Note: the PDK is modified. The flow below ran on IHP SG13G2 with a modified .lib file, in which the cells' delays, pin capacitances and power were randomly rescaled. The results are therefore not those of the original IHP SG13G2. The other PDK files (.lef, .gds, wire RC) are unchanged.

**src/rtl/tdm_pkg.sv**
```systemverilog
// Shared types and constants for the 8:1 TDM multiplexer.
// Slot-counter width follows TDM_MUX_PARITY_EN (extra parity slot).
package tdm_pkg;

    localparam int NUM_CH = 8;
    localparam int SEL_W  = 3;

`ifdef TDM_MUX_PARITY_EN
    localparam int CNT_W     = 4;
    localparam int LAST_SLOT = 8;
`else
    localparam int CNT_W     = 3;
    localparam int LAST_SLOT = 7;
`endif

    typedef enum logic {IDLE, SEND} tdm_state_t;
    typedef logic [CNT_W-1:0] slot_idx_t;
    typedef logic [SEL_W-1:0] sel_t;

endpackage

```
**src/rtl/tdm_mux8x1_if.sv**
```systemverilog
// Frame-in / slot-out bus of the TDM multiplexer.
// master is the multiplexer side, slave the frame source and slot consumer.
interface tdm_mux8x1_if
    import tdm_pkg::*;
#(
    parameter int WIDTH = 1
);

    logic                      in_valid;
    logic                      in_ready;
    logic [NUM_CH*WIDTH-1:0]   d;
    logic                      out_ready;
    logic [WIDTH-1:0]          y;
    logic                      s0;
    logic                      s1;
    logic                      s2;
    logic                      y_valid;
    logic                      frame_start;
`ifdef TDM_MUX_PARITY_EN
    logic                      par_slot;

    modport master (
        input  in_valid, d, out_ready,
        output in_ready, y, s0, s1, s2, y_valid, frame_start, par_slot
    );

    modport slave (
        output in_valid, d, out_ready,
        input  in_ready, y, s0, s1, s2, y_valid, frame_start, par_slot
    );
`else
    modport master (
        input  in_valid, d, out_ready,
        output in_ready, y, s0, s1, s2, y_valid, frame_start
    );

    modport slave (
        output in_valid, d, out_ready,
        input  in_ready, y, s0, s1, s2, y_valid, frame_start
    );
`endif

endinterface

```
**src/rtl/tdm_slot_sel.sv**
```systemverilog
// Combinational WIDTH-generic 8:1 channel selector indexed by slot code.
module tdm_slot_sel
    import tdm_pkg::*;
#(
    parameter int WIDTH = 1
) (
    input  logic [NUM_CH*WIDTH-1:0] i_frame,
    input  sel_t                    i_idx,
    output logic [WIDTH-1:0]        o_data
);

    always_comb begin
        o_data = '0;
        for (int k = 0; k < NUM_CH; k++) begin
            if (i_idx == sel_t'(k)) begin
                o_data = i_frame[k*WIDTH +: WIDTH];
            end
        end
    end

endmodule

```
**src/rtl/tdm_mux8x1.sv**
```systemverilog
// Sequential 8-to-1 TDM multiplexer: one frame in, eight slots out with select code.
// Define TDM_MUX_PARITY_EN to append a ninth XOR-parity slot flagged by par_slot.
module tdm_mux8x1
    import tdm_pkg::*;
#(
    parameter int WIDTH = 1
) (
    input  logic          clk,
    input  logic          rst,
    tdm_mux8x1_if.master  bus
);

    tdm_state_t              r_state;
    slot_idx_t               r_cnt;
    logic [NUM_CH*WIDTH-1:0] r_frame;
    logic [WIDTH-1:0]        r_y;
    sel_t                    r_sel;
    logic                    r_y_valid;
    logic                    r_frame_start;

    logic                    w_last;
    logic                    w_in_ready;
    logic                    w_accept;
    logic                    w_advance;
    slot_idx_t               w_next_cnt;
    logic [NUM_CH*WIDTH-1:0] w_sel_frame;
    sel_t                    w_sel_idx;
    logic [WIDTH-1:0]        w_slot_data;

    assign w_last     = (r_state == SEND) && (r_cnt == slot_idx_t'(LAST_SLOT));
    assign w_in_ready = (r_state == IDLE) || (w_last && bus.out_ready);
    assign w_accept   = bus.in_valid && w_in_ready;
    assign w_advance  = r_y_valid && bus.out_ready;
    assign w_next_cnt = w_accept ? '0 : r_cnt + slot_idx_t'(1);

    // On accept the frame register is not yet loaded, so slot 0 comes straight from d.
    assign w_sel_frame = w_accept ? bus.d : r_frame;
    assign w_sel_idx   = w_next_cnt[SEL_W-1:0];

    tdm_slot_sel #(.WIDTH(WIDTH)) u_slot_sel (
        .i_frame (w_sel_frame),
        .i_idx   (w_sel_idx),
        .o_data  (w_slot_data)
    );

`ifdef TDM_MUX_PARITY_EN
    logic             r_par_slot;
    logic [WIDTH-1:0] w_parity;
    logic             w_par_next;

    always_comb begin
        w_parity = '0;
        for (int k = 0; k < NUM_CH; k++) begin
            w_parity = w_parity ^ r_frame[k*WIDTH +: WIDTH];
        end
    end

    assign w_par_next   = (w_next_cnt == slot_idx_t'(NUM_CH));
    assign bus.par_slot = r_par_slot;
`endif

    always_ff @(posedge clk or posedge rst) begin
        if (rst) begin
            r_state       <= IDLE;
            r_cnt         <= '0;
            r_frame       <= '0;
            r_y           <= '0;
            r_sel         <= '0;
            r_y_valid     <= 1'b0;
            r_frame_start <= 1'b0;
`ifdef TDM_MUX_PARITY_EN
            r_par_slot    <= 1'b0;
`endif
        end else if (w_accept) begin
            r_state       <= SEND;
            r_cnt         <= '0;
            r_frame       <= bus.d;
            r_y           <= w_slot_data;
            r_sel         <= '0;
            r_y_valid     <= 1'b1;
            r_frame_start <= 1'b1;
`ifdef TDM_MUX_PARITY_EN
            r_par_slot    <= 1'b0;
`endif
        end else if (w_advance) begin
            if (w_last) begin
                // cnt is left at the last slot; only a new accept rewinds it.
                r_state       <= IDLE;
                r_y           <= '0;
                r_sel         <= '0;
                r_y_valid     <= 1'b0;
                r_frame_start <= 1'b0;
`ifdef TDM_MUX_PARITY_EN
                r_par_slot    <= 1'b0;
`endif
            end else begin
                r_cnt         <= w_next_cnt;
                r_frame_start <= 1'b0;
`ifdef TDM_MUX_PARITY_EN
                if (w_par_next) begin
                    r_y        <= w_parity;
                    r_sel      <= '0;
                    r_par_slot <= 1'b1;
                end else begin
                    r_y        <= w_slot_data;
                    r_sel      <= w_sel_idx;
                    r_par_slot <= 1'b0;
                end
`else
                r_y   <= w_slot_data;
                r_sel <= w_sel_idx;
`endif
            end
        end
    end

    assign bus.in_ready    = w_in_ready;
    assign bus.y           = r_y;
    assign bus.s0          = r_sel[0];
    assign bus.s1          = r_sel[1];
    assign bus.s2          = r_sel[2];
    assign bus.y_valid     = r_y_valid;
    assign bus.frame_start = r_frame_start;

endmodule

```
**src/flat_wrapper.sv**
```systemverilog
// flat-port wrapper written by rule: the top's interface ports become plain ports
module tdm_mux8x1_flat import tdm_pkg::*;
#(
    parameter int WIDTH = 1
)
  (clk, rst, bus_in_valid, bus_d, bus_out_ready, bus_in_ready, bus_y, bus_s0, bus_s1, bus_s2, bus_y_valid, bus_frame_start);
  tdm_mux8x1_if #(.WIDTH(WIDTH)) bus_i ();
  input  logic clk;
  input  logic rst;
  input wire logic [$bits(bus_i.in_valid)-1:0] bus_in_valid;
  input wire logic [$bits(bus_i.d)-1:0] bus_d;
  input wire logic [$bits(bus_i.out_ready)-1:0] bus_out_ready;
  output wire logic [$bits(bus_i.in_ready)-1:0] bus_in_ready;
  output wire logic [$bits(bus_i.y)-1:0] bus_y;
  output wire logic [$bits(bus_i.s0)-1:0] bus_s0;
  output wire logic [$bits(bus_i.s1)-1:0] bus_s1;
  output wire logic [$bits(bus_i.s2)-1:0] bus_s2;
  output wire logic [$bits(bus_i.y_valid)-1:0] bus_y_valid;
  output wire logic [$bits(bus_i.frame_start)-1:0] bus_frame_start;
  assign bus_i.in_valid = bus_in_valid;
  assign bus_i.d = bus_d;
  assign bus_i.out_ready = bus_out_ready;
  assign bus_in_ready = bus_i.in_ready;
  assign bus_y = bus_i.y;
  assign bus_s0 = bus_i.s0;
  assign bus_s1 = bus_i.s1;
  assign bus_s2 = bus_i.s2;
  assign bus_y_valid = bus_i.y_valid;
  assign bus_frame_start = bus_i.frame_start;
  tdm_mux8x1 #(.WIDTH(WIDTH)) u_core (.clk(clk), .rst(rst), .bus(bus_i));
endmodule
```
**config.mk**
```make
export PLATFORM = ihp-sg13g2
export DESIGN_NAME = tdm_mux8x1_flat
export DESIGN_NICKNAME = d
export VERILOG_FILES = /design/src/rtl/tdm_pkg.sv /design/src/rtl/tdm_mux8x1_if.sv /design/src/rtl/tdm_slot_sel.sv /design/src/rtl/tdm_mux8x1.sv /design/src/flat_wrapper.sv
export SDC_FILE = /design/constraint.sdc
export NUM_CORES = 1
export LEC_CHECK = 0
export BUFFER_PORTS_ARGS = -buffer_cell sg13g2_buf_2
export CORE_MARGIN = 18
export CORE_UTILIZATION = 35
export CTS_CLUSTER_DIAMETER = 200
export DETAILED_ROUTE_END_ITERATION = 10
export LIB_FILES = /design/modified/sg13g2_stdcell_typ_1p20V_25C.lib
export PLACE_DENSITY = 0.54
export SLEW_MARGIN = 15
export SYNTH_ARGS = -nofsm -noshare
export SYNTH_HDL_FRONTEND = slang
export SYNTH_SLANG_ARGS = --single-unit
export TNS_END_PERCENT = 5
```
**constraint.sdc**
```tcl
create_clock -name clk -period 0.85 [get_ports clk]
set_input_delay 0.17 -clock clk [delete_from_list [all_inputs] [get_ports clk]]
set_output_delay 0.17 -clock clk [all_outputs]
set_load 0.05 [all_outputs]
```
**ihp-sg13g2_excerpts/config.mk**
```make
# Some lines of ihp-sg13g2/config.mk
# A value set with ?= is a default, which the design's own settings replace.
export DONT_USE_CELLS += \
sg13g2_lgcp_1 \
sg13g2_sighold \
sg13g2_slgcp_1 \
sg13g2_dfrbp_2
export CORE_MARGIN ?= 17.5
export PLACE_DENSITY ?= 0.65
export MIN_ROUTING_LAYER    ?= Metal2
export MAX_ROUTING_LAYER    ?= Metal5
```
**ihp-sg13g2_excerpts/tech.lef**
```lef
# Some lines of ihp-sg13g2/lef/sg13g2_tech.lef
LAYER Metal2
  TYPE ROUTING ;
  DIRECTION VERTICAL ;
  PITCH 0.48 ;
  WIDTH 0.20 ;
END Metal2
LAYER Metal3
  TYPE ROUTING ;
  DIRECTION HORIZONTAL ;
  PITCH 0.42 ;
  WIDTH 0.20 ;
END Metal3
LAYER Metal4
  TYPE ROUTING ;
  DIRECTION VERTICAL ;
  PITCH 0.48 ;
  WIDTH 0.20 ;
END Metal4
LAYER Metal5
  TYPE ROUTING ;
  DIRECTION HORIZONTAL ;
  PITCH 0.42 ;
  WIDTH 0.20 ;
END Metal5
# Some lines of ihp-sg13g2/lef/sg13g2_stdcell.lef
SITE CoreSite
  CLASS CORE ;
  SIZE 0.48 BY 3.78 ;
END CoreSite
```
**ihp-sg13g2_excerpts/setRC.tcl**
```tcl
# Some lines of ihp-sg13g2/setRC.tcl
# Resistance in kohm and capacitance in pF, per um of wire. Final timing uses extracted values instead.
set_layer_rc -layer Metal2 -resistance 2.53519E-03 -capacitance 1.69121E-04
set_layer_rc -layer Metal3 -resistance 1.54329E-03 -capacitance 1.82832E-04
set_layer_rc -layer Metal4 -resistance 6.31424E-04 -capacitance 1.66454E-04
set_layer_rc -layer Metal5 -resistance 6.84051E-04 -capacitance 8.57431E-05
set_wire_rc -signal -resistance 2.07259E-03 -capacitance 1.73072E-04
set_wire_rc -clock -resistance 2.48603E-03 -capacitance 1.44812E-04
```
**ihp-sg13g2_excerpts/modified/cells.lib**
```liberty
/* modified .lib: these are not the original PDK's values */
/* An excerpt, not the whole library; the values are the modified ones that the flow read. It holds,
   for a selection of cell families, the type with the most instances after synthesis (run 1). It
   also covers part of the worst setup path after layout (run 1). Delay tables are given for some
   arcs of that path, cut to the rows and columns near its slews and loads. Further tables are
   examples, with their first few index points only. Other cells, attributes and tables are omitted.
   */
/* /design/modified/sg13g2_stdcell_typ_1p20V_25C.lib (modified) */
library (sg13g2_stdcell_typ_1p20V_25C) {
  delay_model : table_lookup;
  capacitive_load_unit (1,pf);
  leakage_power_unit : "1pW";
  time_unit : "1ns";
  voltage_unit : "1V";
  nom_voltage : 1.2;
  power_lut_template (POWER_7x7ds1) {
    variable_1 : input_transition_time;
    variable_2 : total_output_net_capacitance;
  }
  lu_table_template (TIMING_DELAY_7x7ds1) {
    variable_1 : input_net_transition;
    variable_2 : total_output_net_capacitance;
  }
  power_lut_template (passive_POWER_7x1ds1) {
    variable_1 : input_transition_time;
  }
  cell (sg13g2_a22oi_1) {
    area : 10.8486;
    cell_leakage_power : 195.8;
    pin (Y) {
      direction : "output";
      function : "!((A1*A2)+(B1*B2))";
      timing () {
        related_pin : "A1";
        timing_sense : negative_unate;
        timing_type : combinational;
        cell_rise (TIMING_DELAY_7x7ds1) {
          index_1 ("0.0186, 0.0966, 0.174");
          index_2 ("0.001, 0.0234");
          values ( \
            "0.0356897, 0.122463", \
            "0.0541385, 0.144445", \
            "0.0651093, 0.162742" \
          );
        }
      }
    }
    pin (A1) {
      direction : "input";
      capacitance : 0.00363122;
    }
    pin (A2) {
      direction : "input";
      capacitance : 0.00362196;
    }
    pin (B1) {
      direction : "input";
      capacitance : 0.00355431;
    }
    pin (B2) {
      direction : "input";
      capacitance : 0.00352801;
    }
  }
  cell (sg13g2_and2_1) {
    area : 9.072;
    cell_leakage_power : 97.7031;
    pin (X) {
      direction : "output";
      function : "(A*B)";
      timing () {
        related_pin : "A";
        timing_sense : positive_unate;
        timing_type : combinational;
        cell_rise (TIMING_DELAY_7x7ds1) {
          index_1 ("0.0186, 0.0966");
          index_2 ("0.001, 0.0234");
          values ( \
            "0.0364636, 0.0742951", \
            "0.054168, 0.0925348" \
          );
        }
      }
    }
    pin (A) {
      direction : "input";
      capacitance : 0.00254256;
    }
    pin (B) {
      direction : "input";
      capacitance : 0.00253612;
    }
  }
  cell (sg13g2_buf_1) {
    area : 7.2576;
    pin (X) {
      direction : "output";
      function : "A";
      timing () {
        related_pin : "A";
        timing_sense : positive_unate;
        timing_type : combinational;
        cell_rise (TIMING_DELAY_7x7ds1) {
          index_1 ("0.0186, 0.0966, 0.174");
          index_2 ("0.0234, 0.039");
          values ( \
            "0.0830268, 0.114402", \
            "0.107444, 0.13887", \
            "0.122961, 0.154327" \
          );
        }
      }
    }
    pin (A) {
      direction : "input";
      capacitance : 0.00224076;
    }
  }
  cell (sg13g2_buf_16) {
    area : 45.36;
    cell_leakage_power : 983.627;
    pin (X) {
      direction : "output";
      function : "A";
      internal_power () {
        related_pin : "A";
        rise_power (POWER_7x7ds1) {
          index_1 ("0.0186, 0.0966, 0.174");
          index_2 ("0.001, 0.3744, 0.624");
          values ( \
            "0.0622604, 0.0692855, 0.0697537", \
            "0.0612813, 0.0661574, 0.0677756", \
            "0.0622786, 0.0650888, 0.0655732" \
          );
        }
      }
    }
    pin (A) {
      direction : "input";
      capacitance : 0.0168794;
    }
  }
  cell (sg13g2_buf_2) {
    area : 9.072;
    pin (X) {
      direction : "output";
      function : "A";
      timing () {
        related_pin : "A";
        timing_sense : positive_unate;
        timing_type : combinational;
        cell_fall (TIMING_DELAY_7x7ds1) {
          index_1 ("0.0186, 0.0966");
          index_2 ("0.0468, 0.078");
          values ( \
            "0.088249, 0.113548", \
            "0.115307, 0.140668" \
          );
        }
      }
    }
    pin (A) {
      direction : "input";
      capacitance : 0.00259307;
    }
  }
  cell (sg13g2_dfrbpq_1) {
    area : 48.9888;
    cell_leakage_power : 469.675;
    pin (Q) {
      direction : "output";
      function : "IQ";
      timing () {
        related_pin : "CLK";
        timing_sense : non_unate;
        timing_type : rising_edge;
        cell_rise (TIMING_DELAY_7x7ds1) {
          index_1 ("0.0186, 0.0966");
          index_2 ("0.039, 0.0648, 0.108");
          values ( \
            "0.158923, 0.202045, 0.27377", \
            "0.18188, 0.224788, 0.29656" \
          );
        }
      }
    }
    pin (CLK) {
      direction : "input";
      capacitance : 0.00299125;
      internal_power () {
        rise_power (passive_POWER_7x1ds1) {
          index_1 ("0.0186, 0.0966, 0.174");
          values ( \
            "0.0114887, 0.0110869, 0.0111144" \
          );
        }
      }
    }
    pin (D) {
      direction : "input";
      capacitance : 0.00153319;
    }
    pin (RESET_B) {
      direction : "input";
      capacitance : 0.00549359;
    }
    ff (IQ,IQN) {
      clear : "RESET_B'";
      clocked_on : "CLK";
      next_state : "D";
    }
  }
  cell (sg13g2_inv_1) {
    area : 5.4432;
    cell_leakage_power : 69.3035;
    pin (Y) {
      direction : "output";
      function : "!(A)";
      timing () {
        related_pin : "A";
        timing_sense : negative_unate;
        timing_type : combinational;
        cell_rise (TIMING_DELAY_7x7ds1) {
          index_1 ("0.0186, 0.0966");
          index_2 ("0.001, 0.0234");
          values ( \
            "0.0191252, 0.0789541", \
            "0.0370451, 0.118462" \
          );
        }
      }
    }
    pin (A) {
      direction : "input";
      capacitance : 0.00295347;
    }
  }
  cell (sg13g2_mux2_1) {
    area : 18.144;
    cell_leakage_power : 169.974;
    pin (X) {
      direction : "output";
      function : "(!S*A0)+(S*A1)";
      timing () {
        related_pin : "A0";
        timing_sense : positive_unate;
        timing_type : combinational;
        cell_rise (TIMING_DELAY_7x7ds1) {
          index_1 ("0.0186, 0.0966, 0.174");
          index_2 ("0.001, 0.0234, 0.039");
          values ( \
            "0.049768, 0.0942547, 0.122218", \
            "0.0721395, 0.116836, 0.14486", \
            "0.0873632, 0.132622, 0.160736" \
          );
        }
      }
      internal_power () {
        related_pin : "S";
        rise_power (POWER_7x7ds1) {
          index_1 ("0.0186, 0.0966, 0.174");
          index_2 ("0.001, 0.0234, 0.039");
          values ( \
            "0.00943984, 0.00983566, 0.00986426", \
            "0.00934485, 0.0097206, 0.00978134", \
            "0.0093124, 0.00961452, 0.00967858" \
          );
        }
      }
    }
    pin (A0) {
      direction : "input";
      capacitance : 0.00339227;
    }
    pin (A1) {
      direction : "input";
      capacitance : 0.00351922;
    }
    pin (S) {
      direction : "input";
      capacitance : 0.00616138;
    }
  }
  cell (sg13g2_nand2_1) {
    area : 7.2576;
    cell_leakage_power : 69.8712;
    pin (Y) {
      direction : "output";
      function : "!(A*B)";
      timing () {
        related_pin : "A";
        timing_sense : negative_unate;
        timing_type : combinational;
        cell_fall (TIMING_DELAY_7x7ds1) {
          index_1 ("0.0966, 0.174");
          index_2 ("0.001, 0.0234, 0.039");
          values ( \
            "0.042345, 0.132479, 0.184142", \
            "0.0526182, 0.160958, 0.216152" \
          );
        }
      }
    }
    pin (A) {
      direction : "input";
      capacitance : 0.00349198;
    }
    pin (B) {
      direction : "input";
      capacitance : 0.00360353;
    }
  }
  cell (sg13g2_nor2_1) {
    area : 7.2576;
    cell_leakage_power : 102.825;
    pin (Y) {
      direction : "output";
      function : "!(A+B)";
      timing () {
        related_pin : "A";
        timing_sense : negative_unate;
        timing_type : combinational;
        cell_rise (TIMING_DELAY_7x7ds1) {
          index_1 ("0.0186, 0.0966");
          index_2 ("0.001, 0.0234, 0.039");
          values ( \
            "0.0343973, 0.141792, 0.215411", \
            "0.0538007, 0.167313, 0.241179" \
          );
        }
      }
    }
    pin (A) {
      direction : "input";
      capacitance : 0.00398329;
    }
    pin (B) {
      direction : "input";
      capacitance : 0.00382397;
    }
  }
  cell (sg13g2_o21ai_1) {
    area : 9.072;
    cell_leakage_power : 89.9144;
    pin (Y) {
      direction : "output";
      function : "!((A1+A2)*B1)";
      timing () {
        related_pin : "A1";
        timing_sense : negative_unate;
        timing_type : combinational;
        cell_rise (TIMING_DELAY_7x7ds1) {
          index_1 ("0.0186, 0.0966, 0.174");
          index_2 ("0.001, 0.0234");
          values ( \
            "0.0454522, 0.152066", \
            "0.0648368, 0.174102", \
            "0.0774411, 0.19296" \
          );
        }
      }
    }
    pin (A1) {
      direction : "input";
      capacitance : 0.0034727;
    }
    pin (A2) {
      direction : "input";
      capacitance : 0.00344082;
    }
    pin (B1) {
      direction : "input";
      capacitance : 0.00330592;
    }
  }
  cell (sg13g2_or3_1) {
    area : 12.7008;
    cell_leakage_power : 97.5384;
    pin (X) {
      direction : "output";
      function : "(A+B+C)";
      timing () {
        related_pin : "A";
        timing_sense : positive_unate;
        timing_type : combinational;
        cell_rise (TIMING_DELAY_7x7ds1) {
          index_1 ("0.0186, 0.0966");
          index_2 ("0.001, 0.0234, 0.039");
          values ( \
            "0.0451895, 0.0925379, 0.123135", \
            "0.0738094, 0.121434, 0.152003" \
          );
        }
      }
    }
    pin (A) {
      direction : "input";
      capacitance : 0.00326873;
    }
    pin (B) {
      direction : "input";
      capacitance : 0.00318481;
    }
    pin (C) {
      direction : "input";
      capacitance : 0.00302788;
    }
  }
  cell (sg13g2_xnor2_1) {
    area : 14.5152;
    cell_leakage_power : 148.023;
    pin (Y) {
      direction : "output";
      function : "!(A^B)";
      timing () {
        related_pin : "A";
        timing_sense : non_unate;
        timing_type : combinational;
        cell_rise (TIMING_DELAY_7x7ds1) {
          index_1 ("0.0186, 0.0966");
          index_2 ("0.001, 0.0234, 0.039");
          values ( \
            "0.0495005, 0.169638, 0.251476", \
            "0.0745634, 0.198911, 0.28108" \
          );
        }
      }
    }
    pin (A) {
      direction : "input";
      capacitance : 0.00489096;
    }
    pin (B) {
      direction : "input";
      capacitance : 0.00442683;
    }
  }
}
```
Results with the modified .lib:
Cells and area after synthesis (run 1), for the excerpt's cell types
{"lib_cell": "dfrbpq_1", "count": 17, "total_area_um2": 832.8}
{"lib_cell": "mux2_1", "count": 11, "total_area_um2": 199.6}
{"lib_cell": "nand2_1", "count": 8, "total_area_um2": 58.1}
{"lib_cell": "inv_1", "count": 6, "total_area_um2": 32.7}
{"lib_cell": "a22oi_1", "count": 5, "total_area_um2": 54.2}
{"lib_cell": "o21ai_1", "count": 5, "total_area_um2": 45.4}
{"lib_cell": "buf_16", "count": 4, "total_area_um2": 181.4}
{"lib_cell": "nor2_1", "count": 4, "total_area_um2": 29.0}
{"lib_cell": "and2_1", "count": 3, "total_area_um2": 27.2}
{"lib_cell": "buf_1", "count": 3, "total_area_um2": 21.8}
{"lib_cell": "xnor2_1", "count": 2, "total_area_um2": 29.0}
{"lib_cell": "or3_1", "count": 1, "total_area_um2": 12.7}
{"lib_cell": "other types (15)", "count": 25, "total_area_um2": 319.3}
{"lib_cell": "all cells", "count": 94, "total_area_um2": 1843.2}

Cell delays on the worst setup path of the routed design (run 1)
Loads are pin plus wire capacitance. Wire resistance can move a delay away from a plain table lookup.
{"block": "layout_launch", "kind": "register to output", "launch_clock_arrival_ns": 0.1314}
{"lib_cell": "dfrbpq_1", "arc": "CLK to Q", "edge_in_out": "rise to rise", "wire_delay_in_ns": 0.0000, "input_transition_ns": 0.0301, "output_load_pF": 0.0408, "cell_delay_ns": 0.1650}
{"lib_cell": "buf_1", "arc": "A to X", "edge_in_out": "rise to rise", "wire_delay_in_ns": 0.0001, "input_transition_ns": 0.1022, "output_load_pF": 0.0346, "cell_delay_ns": 0.1310}
{"lib_cell": "nand2_1", "arc": "A to Y", "edge_in_out": "rise to fall", "wire_delay_in_ns": 0.0003, "input_transition_ns": 0.1057, "output_load_pF": 0.0075, "cell_delay_ns": 0.0705}
{"lib_cell": "buf_2", "arc": "A to X", "edge_in_out": "fall to fall", "wire_delay_in_ns": 0.0000, "input_transition_ns": 0.0532, "output_load_pF": 0.0536, "cell_delay_ns": 0.1053}
{"block": "layout_capture", "t_arrival_ns": 0.6043, "t_required_ns": 0.6800, "setup_slack_ns": 0.0757}

Results with the modified .lib:
==> results.cfg, run 1 <==
[clocking]
clk_pin_slew_ps = 30
cts_buffer_depth = 2
cts_hold_buffers = 0
cts_resized = 0
cts_tree = done
clk_latency_ps = 130
clock_sinks = 17
cts_buffers = 5
htree_num_levels = 2
cts-root-buf = buf_4

[final_layout]
final_cell_mix = buf_2 (18), dfrbpq_1 (17), buf_1 (15)
final_nets = 138
instances_no_fill = 127
diodes = 0
fin_area_um2 = 1980
drive_gt1_share_pct = 21.3
layout_commonest_cell = buf_2
syn_to_final_growth_pct = 7.28

[placed_design]
dp_cells = 118
hpwlAfterDp_um = 2270
placed_area_um2 = 1880
portBuffers = 18
place_congestion = 0.463

[synthesis]
yosysWarnings = 1
yosys.area.top_type = dfrbpq_1
synthesis.area_um2 = 1840
synth_top_cell_area_share_pct = 45.2
synth_compound_area_share_pct = 10.4
synthSimpleGateAreaFrac_pct = 15.0
synth.distinct_cells = 27
synth-xor-area-share_pct = 2.36
synth_comb_area_leader = simple AND/OR/NAND/NOR gates
synth_nets = 106
syn_area_per_cell_um2 = 19.6
synthesis.instances = 94
synthFlopType = dfrbpq_1
synthMuxAreaShare_pct = 13.0
ys_ff_latch = 17
yosysSeqAreaShare_pct = 45.2
synth_area_leaders = dfrbpq_1 (45%), mux2_1 (11%), buf_16 (9.8%)

[detailed_routing]
drt-total-wl_um = 3010
viasPerCell = 5.91
via_count = 750
ant_nets = 0
drt_iter0_drc = 81
wl_per_cell_um = 23.7
drt_first_pass_iters = 5
drc_errors = 0

[grt]
first_global_vias = 832
grt_pass1_wl_um = 5000
grt_max_degree = 9
antenna_found_initial = 0
grt.total_usage_pct = 3.92
grt_overflow = 0

[timing]
final.setup.tns_ps = 0
rsz0062_at_grt = no
slew_viol_final = 0
max_freq_mhz = 1290
hold_viol = 0
hold_ws_ps = 160
finClkSkew_ps = 1.74
setup_viol = 0
drv_fanout = 0
fin_crit_ps = 774
slew-limit-headroom_pct = 92.7
tightest_slew_ps = 183
post-route-period-util_pct = 91.1

[floorplan]
die_y_um = 109
design.die.area_um2 = 11800
die_w_um = 109
ios = 19
rows = 18
core_area_um2 = 4900
tapCellCount = 0
start_util_pct = 37.6

[worst_setup_path]
path_class = register to output port
r2r_start = u_core.r_cnt[2]
path_max_fanout = 8
crit_path_start = u_core.r_state
start_kind = register
worstSetupEndpointType = output port
critPathArrivalTime_ps = 600
cp_data_required_time_ps = 680
r2r_cells = 5

[hold_path]
min_path_cells = 2
hold_start = bus_d[3]
hp-class = input port to register

[power_and_ir_drop]
p_sw_share_pct = 31.0
peakVddDrop_mv = 16.8
seqPwrFrac_pct = 50.3
p_comb_share_pct = 38.3
p_int_w = 0.00248
p_clk_share_pct = 11.3
power.switching_w = 0.00111
leakagePower_nw = 174
power.density_nw_per_um2 = 1820

[run_status]
status = finished, final reports clean

[flow_run]
drv_cap = 0
==> metal layers <==
metal | track usage (%) | up-vias | routed length [µm]
Metal4 | 0 | 2 | 39
Metal5 | 0 | - | 7
Metal1 | - | 409 | -
Metal3 | 6.53 | 10 | 1390
Metal2 | 9.54 | 329 | 1570
==> cell usage after synthesis, types with 2 or more instances <==
cell / number
o21ai_1: 5
nor2b_1: 2
nand4_1: 2
dfrbpq_1: 17
buf_1: 3
inv_1: 6
a221oi_1: 3
nand3b_1: 2
nor2_1: 4
mux2_2: 2
a21o_1: 2
and2_1: 3
nand2b_1: 2
nand3_1: 3
mux2_1: 11
buf_16: 4
a22oi_1: 5
nand2_1: 8
xnor2_1: 2
==> through the flow <==
stage                     worst slack (ps)  total power, W  utilization [%]
after floorplan                       43.2         0.00311                -
after global placement                63.5         0.00318             38.4
after detailed placement              46.5         0.00319             38.4
after CTS                             53.8         0.00362             40.2
after global routing                  22.6         0.00381             40.4
final                                 75.7         0.00359             40.4
==> timing repair <==
action | CTS | global route
setup buffers | 0 | 1
endpoints found under the setup margin | 0 | 1
endpoints found under the hold margin | 0 | 0
==> logic make-up (layout without fill, tap and decap cells) <==
logic type / after synthesis / in the layout
XOR/XNOR: 3 / 3
buffers and inverters: 14 / 47
multiplexers: 13 / 13
AO/OA/AOI/OAI: 17 / 17
AND/OR/NAND/NOR: 30 / 30
flip-flops: 17 / 17
==> sequential cells by signal (all words and copies together) (netlist names) <==
signal / cells
u_core.r_frame: 8
u_core.r_cnt: 3
u_core.r_sel: 3
u_core.bus.frame_start: 1
u_core.bus.y: 1
u_core.r_state: 1
==> path summary, 6_finish.rpt <==
kind / to / slack (ps)
min in group asynchronous: u_core.r_frame[1] / 200
max in group asynchronous: u_core.r_cnt[1] / 450
max: bus_in_ready / 80
min: u_core.r_frame[3] / 160
min reg2reg: u_core.r_sel[1] / 170
max reg2reg: u_core.bus.y / 120
==> power groups by stage <==
stage          logic, W  clock network (W)  registers (W)
2_1_floorplan   0.00111                  0        0.00199
3_3_place_gp    0.00137                  0        0.00182
3_5_place_dp    0.00137                  0        0.00182
4_1_cts         0.00138           0.000422        0.00181
5_1_grt         0.00151           0.000462        0.00184
6_report        0.00138           0.000407        0.00181
==> critical path, stage by stage, from the launching register on <==
cell and delay, ps:
dfrbpq_1 170, buf_1 130, nand2_1 70, buf_2 110
==> layout make-up <==
class / instances / area, µm²
multi-input combinational: 63 / 751
sequential: 17 / 833
clock buffer: 5 / 72.6
fill: 315 / 2920
inverter: 6 / 32.7
clock inverter: 3 / 16.3
timing repair buffer: 33 / 272
No activity file was read; power rests on OpenSTA's default activity.
==> run 2, diff against run 1 <==
--- a/config.mk
+++ b/config.mk
@@ -10,6 +10,7 @@
 export CORE_UTILIZATION = 35
 export CTS_CLUSTER_DIAMETER = 200
 export DETAILED_ROUTE_END_ITERATION = 10
+export GPL_TIMING_DRIVEN = 0
 export LIB_FILES = /design/modified/sg13g2_stdcell_typ_1p20V_25C.lib
 export PLACE_DENSITY = 0.54
 export SLEW_MARGIN = 15
Results with the modified .lib:
==> run 2 against run 1 <==
Worst setup slack got worse by 24 ps. Cell area rose by 12%. First-iteration DRC count down 31%. Sequential share of layout area decreased by 4.4 points. Combinational power is 21% higher. Highest routed layer is now Metal4.
==> results.cfg, run 2 (synthesis gave the netlist of run 1 again) <==
[run_status]
status = finished, final reports clean

[clocking]
clk_pin_slew_ps = 30
htree_num_levels = 2
clock_sinks = 17
cts_hold_buffers = 0
cts_buffers = 5
cts-root-buf = buf_4
cts_tree = done
cts_buffer_depth = 2
clk_latency_ps = 130

[timing]
fin_crit_ps = 798
slew_viol_final = 0
final.setup.tns_ps = 0
slew-limit-headroom_pct = 92.8
post-route-period-util_pct = 93.9
max_freq_mhz = 1250
finClkSkew_ps = 0.973
hold_viol = 0
tightest_slew_ps = 180
setup_viol = 0
rsz0062_at_grt = yes
drv_fanout = 0

[final_layout]
diodes = 0
largest_register = u_core.r_frame
largest_reg_flops = 8
fin_area_um2 = 2220
final_nets = 143
layout_commonest_cell = buf_2
syn_to_final_growth_pct = 20.4
drive_gt1_share_pct = 27.3
fillCellCount = 303
final_cell_mix = buf_2 (18), dfrbpq_1 (15), buf_1 (13)
top_regs = u_core.r_frame x8, u_core.r_cnt x3, u_core.r_sel x3

[worst_setup_path]
path_class = register to register
cp_data_required_time_ps = 900
critPathArrivalTime_ps = 850
start_kind = register
path_cells = buf_16 -> buf_1 -> buf_1 -> xor2_1 -> and4_1 -> a22oi_1 -> a221oi_1
worstSetupEndpointType = register
crit_top_cell = buf_1
crit_slowest_cell = xor2_1
worst_path_largest_cell_delay_ps = 170
path_max_fanout = 4

[flow_run]
drv_cap = 0

[grt]
grt_max_degree = 9
grt_pass1_wl_um = 5080
grt_overflow = 0
first_global_vias = 812
grt.total_usage_pct = 4.02
antenna_found_initial = 0

[placed_design]
hpwlAfterDp_um = 2420
placed_area_um2 = 2040
place_congestion = 0.457
portBuffers = 17

[detailed_routing]
drt-total-wl_um = 3100
drt_first_pass_iters = 4
viasPerCell = 5.88
drc_errors = 0
wl_metal2_um = 1660
ant_nets = 0
drt_iter0_drc = 56
via_count = 776
wl_per_cell_um = 23.4
metal4WireLength_um = 65
dr_wl_metal3_um = 1370

[floorplan]
rows = 18
start_util_pct = 37.6
core_area_um2 = 4900
die_y_um = 109
ios = 19
design.die.area_um2 = 11800
tapCellCount = 0
die_w_um = 109

[power_and_ir_drop]
peakVddDrop_mv = 9.41
leakagePower_nw = 165
power.density_nw_per_um2 = 1750

[hold_path]
hp-class = input port to register
run 2: cell types whose count changed in the layout (fill, tap and decap cells not counted), sizes merged:
cell  before  now
buf       38   43
run 2: metrics by stage:
stage / util [%] / instances / power [W] / setup WS (ps) / hold slack (ps)
finish: 45.3 / 132 / 0.00388 / 52.2 / 160
detailed placement: 41.7 / 117 / 0.00343 / -268 / 170
global route: 45.3 / 132 / 0.00411 / -14.6 / 152
CTS: 44.9 / 129 / 0.00390 / 8.51 / 155
floorplan: - / 94 / 0.00311 / 43.2 / 181
global placement: 40.8 / 111 / 0.00338 / -46.9 / 171
run 2: worst paths after layout:
path	from	to	slack, ps	cells after the start
worst min-delay path	bus_d[7]	u_core.r_frame[7]	160	2
worst min register to register	u_core.r_sel[1]	u_core.r_sel[1]	170	2
worst max register to register	u_core.r_cnt[2]	u_core.bus.y	50	7
worst max-delay path	u_core.r_cnt[2]	u_core.bus.y	50	7
max in group asynchronous	rst	u_core.r_frame[0]	220	4
min in group asynchronous	rst	u_core.r_sel[2]	230	2
run 2: critical path, delay by kind of cell (launching register included):
kind	cells	cell delay, ps
buf+inv	3	180
xor+xnor	1	170
compound gates	2	140
flops	1	120
simple gates	1	110
run 2: power by group:
group | switching [W] | internal [W] | total (W)
clock network | 0.000197 | 0.000193 | 0.000391
logic | 0.000800 | 0.000871 | 0.00167
registers | 0.000152 | 0.00167 | 0.00182
run 2: cell type report:
type	count	area (µm²)	share of cell area [%]
Buffer	7	181	8.18
Clock inverter	3	16.3	0.736
Multi-Input combinational cell	63	751	33.9
Inverter	6	32.7	1.47
Timing Repair Buffer	31	328	14.8
Clock buffer	5	72.6	3.27
Sequential cell	17	836	37.7
run 2: repair_timing:
action | in CTS | in global routing
pin swaps | 2 | 4
setup endpoints to repair | 12 | 9
setup buffers | 4 | 4
gates resized for setup | 5 | 5
run 2: routing by layer:
metal	part of all wire, %	global-route usage [%]	up-vias
Metal2	54	10.3	338
Metal5	0	0	-
Metal3	44	6.29	21
Metal4	2.1	0	0
Metal1	-	-	417
==> run 3, diff against run 2 <==
--- a/config.mk
+++ b/config.mk
@@ -5,6 +5,8 @@
 export SDC_FILE = /design/constraint.sdc
 export NUM_CORES = 1
 export LEC_CHECK = 0
+export ABC_AREA = 1
+export ABC_CLOCK_PERIOD_IN_PS = 850
 export BUFFER_PORTS_ARGS = -buffer_cell sg13g2_buf_2
 export CORE_MARGIN = 18
 export CORE_UTILIZATION = 35
@@ -12,7 +14,7 @@
 export DETAILED_ROUTE_END_ITERATION = 10
 export GPL_TIMING_DRIVEN = 0
 export LIB_FILES = /design/modified/sg13g2_stdcell_typ_1p20V_25C.lib
-export PLACE_DENSITY = 0.54
+export PLACE_DENSITY = 0.56
 export SLEW_MARGIN = 15
 export SYNTH_ARGS = -nofsm -noshare
 export SYNTH_HDL_FRONTEND = slang
Results with the modified .lib:
==> run 3 against run 2 <==
Clock power fell by 24%. Sequential share of layout area increased by 7.5 points. Routed wire length decreased by 12%. Synthesized cell count rose by 2.1%. Global-route usage is 0.17 points higher. Largest cell class unchanged. Largest power group unchanged.
==> results.cfg, run 3 <==
[run_status]
status = finished, final reports clean

[worst_setup_path]
critPathArrivalTime_ps = 830
path_class = register to register
start_kind = register
rrSetupSlack_ps = 90
path_max_fanout = 4
worstSetupEndpointType = register
cp_data_required_time_ps = 920
r2r_cells = 11

[floorplan]
tapCellCount = 0
die_w_um = 103
die_y_um = 103
ios = 19
design.die.area_um2 = 10500
rows = 17
start_util_pct = 36.4
core_area_um2 = 4260

[detailed_routing]
drt_first_pass_iters = 4
drt-total-wl_um = 2740
drc_errors = 0
wl_per_cell_um = 21.7
viasPerCell = 5.23
ant_nets = 0
via_count = 659
drt_iter0_drc = 41

[synthesis]
yosys.area.top_type = dfrbpq_1
yosysMostFrequentCell = inv_1
syn_area_per_cell_um2 = 16.2
synth.distinct_cells = 20
synth_commonest_cells = inv_1 (18), dfrbpq_1 (17), o21ai_1 (12)
yosysSeqAreaShare_pct = 53.7
synthFlopType = dfrbpq_1
ys_ff_latch = 17
synthesis.instances = 96
synthesis.area_um2 = 1550
synth_nets = 108
synth_area_leaders = dfrbpq_1 (54%), o21ai_1 (7.0%), inv_1 (6.3%)
synth_top_cell_area_share_pct = 53.7
yosysWarnings = 1

[clocking]
cts_tree = done
cts_hold_buffers = 0
htree_num_levels = 2
clk_latency_ps = 130
cts_buffer_depth = 2
cts_buffers = 5
clk_pin_slew_ps = 40
cts-root-buf = buf_2
clock_sinks = 17

[final_layout]
fin_area_um2 = 1850
diodes = 0
top_regs = u_core.r_frame x8, u_core.r_cnt x3, u_core.r_sel x3
final_cell_mix = buf_2 (23), inv_1 (21), dfrbpq_1 (16)
largest_register = u_core.r_frame
drive_gt1_share_pct = 33.3
instances_no_fill = 126
fillCellCount = 268
largest_reg_flops = 8
final_nets = 137
layout_commonest_cell = buf_2
syn_to_final_growth_pct = 19.1

[timing]
fin_crit_ps = 762
tightest_slew_ps = 180
hold_viol = 0
rsz0062_at_grt = no
max_freq_mhz = 1310
setup_ws_ps = 87.6
setup_viol = 0
post-route-period-util_pct = 89.7
hold_ws_ps = 157
drv_fanout = 0
slew_viol_final = 0
finClkSkew_ps = 5.87
slew-limit-headroom_pct = 92.8

[placed_design]
dp_cells = 117
hpwlAfterDp_um = 2110
placed_area_um2 = 1740
pre_cts_ws_ps = -137
portBuffers = 18
place_congestion = 0.484

[hold_path]
min_path_cells = 3
hp-class = input port to register

[grt]
grt_use_metal4_pct = 0
grt_max_degree = 9
use_metal3_pct = 7.37
grt_busiest_layer = Metal2
grt.total_usage_pct = 4.19
grt_overflow = 0
grt_pass1_wl_um = 4600
first_global_vias = 751
metal2_usage_pct = 9.65
antenna_found_initial = 0

[power_and_ir_drop]
power.density_nw_per_um2 = 1760
peakVddDrop_mv = 15.1
report.power.total_w = 0.00325
leakagePower_nw = 145

[flow_run]
drv_cap = 0
[run 3: layer usage]
metal	up-vias	wire [µm]	part of all wire, %
Metal4	0	21	0.77
Metal3	6	1360	50
Metal2	273	1350	49
Metal1	380	-	-
Metal5	-	0	0
[run 3: cells by family after synthesis]
kind of cell / after synthesis / synth area share [%]
mux: 4 / 5.03
buf+inv: 23 / 10.6
xor+xnor: 1 / 0.936
flops: 17 / 53.7
compound gates: 24 / 14.6
simple gates: 27 / 15.1
[run 3: metrics by stage]
stage / utilization, % / setup TNS (ps)
floorplan: - / 0
global placement: 40.3 / 0
detailed placement: 40.8 / -137
CTS: 42.5 / 0
global route: 43.4 / 0
finish: 43.4 / 0
[run 3: worst paths after layout]
kind | endpoint | start
max | u_core.bus.y | u_core.r_cnt[0]
min | u_core.r_frame[7] | bus_d[7]
max reg2reg | u_core.bus.y | u_core.r_cnt[0]
min reg2reg | u_core.r_frame[6] | u_core.r_frame[6]
max in group asynchronous | u_core.r_frame[2] | rst
min in group asynchronous | u_core.r_state | rst
[run 3: timing repair]
item,4_1_cts,5_1_grt
setup buffers,1,0
cloned,0,0
pin swaps,1,2
hold endpoints to repair,0,0
endpoints found under the setup margin,1,1
gates resized for setup,1,7
[run 3: layout make-up]
class / instances / area (µm²) / area share, %
clock buffers: 5 / 45.4 / 2.46
plain buffers: 3 / 52.6 / 2.85
inverters: 20 / 116 / 6.29
repair buffers: 22 / 225 / 12.2
multi-input cells: 56 / 557 / 30.2
clock inverters: 3 / 16.3 / 0.884
flip-flops and latches: 17 / 835 / 45.2
[run 3: critical path, stage by stage (launching register included)]
cell	delay, ps
dfrbpq_2	130
and3_2	80
nand2_2	40
a21oi_2	70
buf_8	70
nor2_2	40
inv_2	40
nand3_1	60
a21oi_1	60
nand2_1	50
nand2_1	30
a21oi_1	30
[run 3: power by group]
group | internal [W] | switching (W)
Sequential | 0.00165 | 0.000126
Combinational | 0.000469 | 0.000707
Clock | 0.000109 | 0.000187
Total | 0.00223 | 0.00102
